$ cat src/rtl/gf2m_alu_pkg.sv
// Shared opcodes, FSM states and sizing helper for the GF(2^M) digit-serial ALU.
package gf2m_alu_pkg;

  localparam logic [3:0] OP_ADD = 4'b0001;
  localparam logic [3:0] OP_MUL = 4'b0011;
  localparam logic [3:0] OP_SQR = 4'b0100;
  localparam logic [3:0] OP_DEG = 4'b0111;

  typedef enum logic [1:0] {
    IDLE,
    RUN,
    DONE
  } alu_state_t;

  function automatic int num_digits(input int m, input int d);
    return (m + d - 1) / d;
  endfunction

endpackage

$ cat src/rtl/gf2m_digit_mac.sv
// One digit-serial multiplier step: acc*x^D mod f ^ A*digit mod f, evaluated
// bit by bit (Horner) so every intermediate stays reduced to M bits.
module gf2m_digit_mac #(
  parameter int M = 144,
  parameter int D = 8
) (
  input  logic [M-1:0] acc,
  input  logic [M-1:0] a,
  input  logic [D-1:0] digit,
  input  logic [M:0]   f,
  output logic [M-1:0] acc_next
);

  logic [M-1:0] t_acc;
  logic [M:0]   shifted;

  always_comb begin
    t_acc   = acc;
    shifted = '0;
    for (int j = D - 1; j >= 0; j--) begin
      shifted = {t_acc, 1'b0};
      if (shifted[M]) shifted = shifted ^ f;
      t_acc = shifted[M-1:0] ^ (digit[j] ? a : '0);
    end
    acc_next = t_acc;
  end

endmodule

$ cat src/rtl/gf2m_digit_alu.sv
// Parametrised GF(2^M) polynomial-basis ALU with digit-serial MUL.
// Optional feature macro: GF2M_ALU_SQR_EN enables opcode 0100 (squaring).
module gf2m_digit_alu
  import gf2m_alu_pkg::*;
#(
  parameter int M = 144,
  parameter int D = 8
) (
  input  logic         clk,
  input  logic         rst,
  input  logic         alu_start,
  input  logic [3:0]   alu_typ_sel,
  input  logic [M-1:0] alu_o_dat,
  input  logic [M-1:0] alu_t_dat,
  input  logic         alu_mod_sel,
  input  logic [M:0]   alu_mod_dat,
  output logic         alu_busy,
  output logic [M-1:0] alu_r_dat1,
  output logic         compute_done,
  output logic         alu_err
);

  localparam int N  = num_digits(M, D);
  localparam int NB = N * D;
  localparam int CW = $clog2(N + 1);

  alu_state_t state, state_next;

  logic [M-1:0]  a_reg;
  logic [M-1:0]  acc;
  logic [NB-1:0] b_reg;
  logic [M:0]    mod_reg;
  logic [CW-1:0] cnt;
  logic [M-1:0]  mac_out;
  logic [M-1:0]  b_src;
  logic [M-1:0]  deg_res;
  logic          op_mul;
  logic          op_legal;
  logic          last_iter;

  assign alu_busy     = (state == RUN);
  assign compute_done = (state == DONE);
  assign last_iter    = (cnt == CW'(N - 1));

  always_comb begin
    op_mul   = (alu_typ_sel == OP_MUL);
    b_src    = alu_t_dat;
`ifdef GF2M_ALU_SQR_EN
    if (alu_typ_sel == OP_SQR) begin
      op_mul = 1'b1;
      b_src  = alu_o_dat;
    end
`endif
    op_legal = op_mul || (alu_typ_sel == OP_ADD) || (alu_typ_sel == OP_DEG);
  end

  // Highest set bit wins; a zero operand has no degree and reports all-ones.
  always_comb begin
    deg_res = '1;
    for (int i = 0; i < M; i++) begin
      if (alu_o_dat[i]) deg_res = M'(i);
    end
  end

  always_comb begin
    state_next = state;
    case (state)
      IDLE:    if (alu_start) state_next = op_mul ? RUN : DONE;
      RUN:     if (last_iter) state_next = DONE;
      DONE:    state_next = IDLE;
      default: state_next = IDLE;
    endcase
  end

  always_ff @(posedge clk) begin
    if (rst) state <= IDLE;
    else     state <= state_next;
  end

  // Single-cycle ops finish at the acceptance edge; MUL/SQR write the result
  // on the final iteration so it is already valid while compute_done is high.
  always_ff @(posedge clk) begin
    if (rst) begin
      a_reg      <= '0;
      b_reg      <= '0;
      acc        <= '0;
      cnt        <= '0;
      mod_reg    <= '0;
      alu_r_dat1 <= '0;
      alu_err    <= 1'b0;
    end else begin
      case (state)
        IDLE: begin
          if (alu_mod_sel) mod_reg <= alu_mod_dat;
          if (alu_start) begin
            a_reg <= alu_o_dat;
            b_reg <= NB'(b_src);
            acc   <= '0;
            cnt   <= '0;
            if (!op_mul) begin
              alu_err <= !op_legal;
              if (alu_typ_sel == OP_ADD)      alu_r_dat1 <= alu_o_dat ^ alu_t_dat;
              else if (alu_typ_sel == OP_DEG) alu_r_dat1 <= deg_res;
            end
          end
        end
        RUN: begin
          acc   <= mac_out;
          b_reg <= b_reg << D;
          cnt   <= cnt + 1'b1;
          if (last_iter) begin
            alu_r_dat1 <= mac_out;
            alu_err    <= 1'b0;
          end
        end
        default: ;
      endcase
    end
  end

  gf2m_digit_mac #(
    .M(M),
    .D(D)
  ) u_mac (
    .acc     (acc),
    .a       (a_reg),
    .digit   (b_reg[NB-1 -: D]),
    .f       (mod_reg),
    .acc_next(mac_out)
  );

endmodule

$ cat config.mk
export PLATFORM = ihp-sg13g2
export DESIGN_NAME = gf2m_digit_alu
export DESIGN_NICKNAME = d
export VERILOG_FILES = /design/src/rtl/gf2m_alu_pkg.sv /design/src/rtl/gf2m_digit_mac.sv /design/src/rtl/gf2m_digit_alu.sv
export SDC_FILE = /design/constraint.sdc
export NUM_CORES = 2
export LEC_CHECK = 0
export BUFFER_PORTS_ARGS = -buffer_cell sg13g2_buf_1
export CELL_PAD_IN_SITES_DETAIL_PLACEMENT = 1
export CELL_PAD_IN_SITES_GLOBAL_PLACEMENT = 1
export CORE_MARGIN = 35
export CORE_UTILIZATION = 48
export CTS_CLUSTER_SIZE = 5
export DETAILED_ROUTE_END_ITERATION = 16
export HOLD_SLACK_MARGIN = 0.12
export PLACE_DENSITY_LB_ADDON = 0.1
export REMOVE_ABC_BUFFERS = 1
export SKIP_LAST_GASP = 1
export SLEW_MARGIN = 20
export SYNTH_ARGS = -nofsm -noshare
export SYNTH_HDL_FRONTEND = slang
export SYNTH_SLANG_ARGS = --single-unit
$ cat constraint.sdc
create_clock -name clk -period 3.08 [get_ports clk]
set_input_delay 0.616 -clock clk [delete_from_list [all_inputs] [get_ports clk]]
set_output_delay 0.616 -clock clk [all_outputs]
set_load 0.03 [all_outputs]
==> impl_metrics.ini <==
[run_status]
status = finished, violations left
violations = max-fanout violations, negative setup slack

[grt]
grt_pass1_wl_mm = 574.3
antenna_found_initial = 16
grt_max_degree = 17
track_usage_pct = 15.33
grt_pass1_vias = 69040
grt_overflow = 0

[floorplan]
row_count = 132
n_tap_cell = 0
io_pins = 588
start_util_pct = 48.60
core_area_um2 = 251700
die_h_um = 574.8
dieArea_um2 = 330400
fp.dieW_um = 574.8

[sta]
period_needed_ns = 3.300
worst_slack_ns = -0.2196
worstMarginPinSlew_ns = 0.6874
drv_fanout = 2
finalHoldViolCount = 0
maxSlewViolCount = 0
slew_headroom_pct = 72.58
max_freq_mhz = 303.1
rsz0062_at_grt = true
tns_ns = -22.54
setup_violations = 274
fin_skew_ns = 0.02034
fin_crit_sh_pct = 107.1

[logic_synthesis]
synth.mux.area_fraction_pct = 0.07417
synth_comb_area_leader = XOR/XNOR gates
synth_warnings = 1
avgSynthCellArea_um2 = 12.61
syn-cell-area_um2 = 122300
yosysSeqAreaShare_pct = 29.16
synth_compound_area_share_pct = 8.913
synthCells = 9701
yosysUniqueCellTypes = 33
ys.flop_type = dfrbpq_1
synth-seq-cells = 728
synth_xor_area_share_pct = 28.90
yosys.area_share.simple_pct = 24.41

[clock_tree]
clock_latency_ns = 0.44
cts_sinks = 728
clk_pin_slew_ns = 0.02
root_buffer = buf_16
clk_path_buf_depth = 4
h-tree-depth = 5
cts_made_buffers = 195
cts_tree = built

[setup_path]
startpoint = b_reg[142]
arrival_ns = 3.62
r2r-end = acc[54]
endpoint_kind = register
worstPathRequired_ns = 3.40
worst_r2r_startpoint = b_reg[142]
crit_path_end = acc[54]
startpoint_type = register
rr_worst_depth = 24
crit_fanout = 7
critical_path_class = register to register
rrSetupSlack_ns = -0.22

[route]
wl_mm = 406.6
drt_iter0_drc = 4944
drtAntennaViolNets = 0
wl_per_cell_um = 34.72
vias = 68860
drtPass1Iterations = 5
drc = 0
vias_per_cell = 5.879

[cells_and_area]
finalInstanceArea_um2 = 147500
layout_commonest_cell = nand2_1
nNetsFinal = 12140
layout_common_cells = nand2_1 (3,244), xnor2_1 (2,002), buf_1 (1,801)
drive_above_1_share_pct = 5.303
syn2layout_area_growth_pct = 20.61
stdcell_count = 11710

[placed_design]
dpl.cell_count = 11430
routabilityCongestion = 0.5713
port_buffers = 586
dp_hpwl_mm = 336.5
place_area_um2 = 136300

[pwr]
power.density_nw_per_um2 = 240.3
power.leakage_nw = 6029
finalPower_mw = 35.46
vdd_ir_drop_max_v = 0.04936

[worst_hold_path]
hold_start = alu_r_dat1[42]
hold_class = register to register

[run]
maxCapViolations = 0
==> repair_timing <==
action,in CTS,in global routing
pin swaps,67,156
gates cloned,0,0
setup buffers,42,40
gates resized for setup,49,105
hold buffers,0,0
setup endpoints to repair,284,288
==> how the worst min path moves through the flow <==
stage / endpoint / depth (start not counted)
CTS: mod_reg[142] / 3
floorplan: acc[1] / 2
detailed placement: alu_r_dat1[42] / 2
finish: alu_r_dat1[42] / 2
global placement: alu_r_dat1[22] / 2
global route: mod_reg[142] / 3
==> worst max-delay path, stage by stage, from the launching register on <==
cell and delay, ns:
dfrbpq_2 0.21, nand2_2 0.05, xnor2_1 0.10, xnor2_1 0.18, xnor2_1 0.15, buf_2 0.12, buf_2 0.07, xnor2_1 0.11
mux2_1 0.19, a221oi_1 0.22, xnor2_1 0.19, xor2_1 0.19, mux2_1 0.19, a22oi_1 0.09, xnor2_1 0.14, buf_8 0.14
buf_16 0.10, buf_8 0.07, buf_16 0.07, buf_8 0.07, nand2_1 0.06, xnor2_1 0.19, buf_1 0.13, a22oi_1 0.09
inv_1 0.05
==> report_power, final <==
group	total, mW	internal, mW	switching [mW]
Combinational	7.89	3.31	4.59
Sequential	13.6	13.3	0.205
Clock	14.0	9.85	4.16
Total	35.5	26.5	8.95
==> routing by layer <==
| layer | wire length [um] | share of wire [%] | global-route usage, % | vias up |
|---|---|---|---|---|
| Metal2 | 208400 | 51 | 38.35 | 32630 |
| Metal5 | 612 | 0.15 | 0 | - |
| Metal3 | 173900 | 43 | 23.66 | 2442 |
| Metal4 | 23660 | 5.8 | 0.7208 | 68 |
| Metal1 | - | - | - | 33720 |
==> synthesized netlist by cell type (9+ instances only) <==
| master | number | area share [%] |
|---|---|---|
| a21o_1 | 9 | 0.093 |
| a21oi_1 | 479 | 3.6 |
| a221oi_1 | 9 | 0.11 |
| a22oi_1 | 292 | 2.6 |
| and2_1 | 9 | 0.067 |
| and3_1 | 12 | 0.12 |
| buf_1 | 932 | 5.5 |
| buf_16 | 16 | 0.59 |
| buf_2 | 65 | 0.48 |
| buf_4 | 36 | 0.43 |
| dfrbpq_1 | 728 | 29 |
| inv_1 | 318 | 1.4 |
| nand2_1 | 3315 | 20 |
| nand2b_1 | 17 | 0.13 |
| nand3_1 | 17 | 0.13 |
| nand4_1 | 10 | 0.089 |
| nor2_1 | 481 | 2.9 |
| nor2b_1 | 21 | 0.16 |
| nor3_1 | 56 | 0.42 |
| nor4_1 | 49 | 0.44 |
| o21ai_1 | 345 | 2.6 |
| or2_1 | 19 | 0.14 |
| xnor2_1 | 2002 | 24 |
| xor2_1 | 433 | 5.1 |
==> logic make-up after synthesis <==
family | count (synthesis)
compound gates | 1135
flops | 728
buf+inv | 1372
xor+xnor | 2435
mux | 5
other cells | 1
simple gates | 4025
==> through the flow <==
stage	hold slack, ns	setup WS [ns]	util [%]
global placement	0.2678	-0.3108	54.15
detailed placement	0.2733	-0.3277	54.15
CTS	0.1847	-0.03512	58.16
global route	0.1897	-0.4128	58.61
floorplan	0.2725	-9.261	-
finish	0.2749	-0.2196	58.62
==> cell type report <==
cell class,instances,area [um^2]
tie,728,5284
multi-input combinational,7600,76490
clock buffer,209,9480
sequential,728,35670
inverter,318,1733
fill,18480,104200
timing repair buffer,2126,18870
clock inverter,1,7.258
antenna,2,10.89
Note: power is estimated with default switching activity, not from simulation.
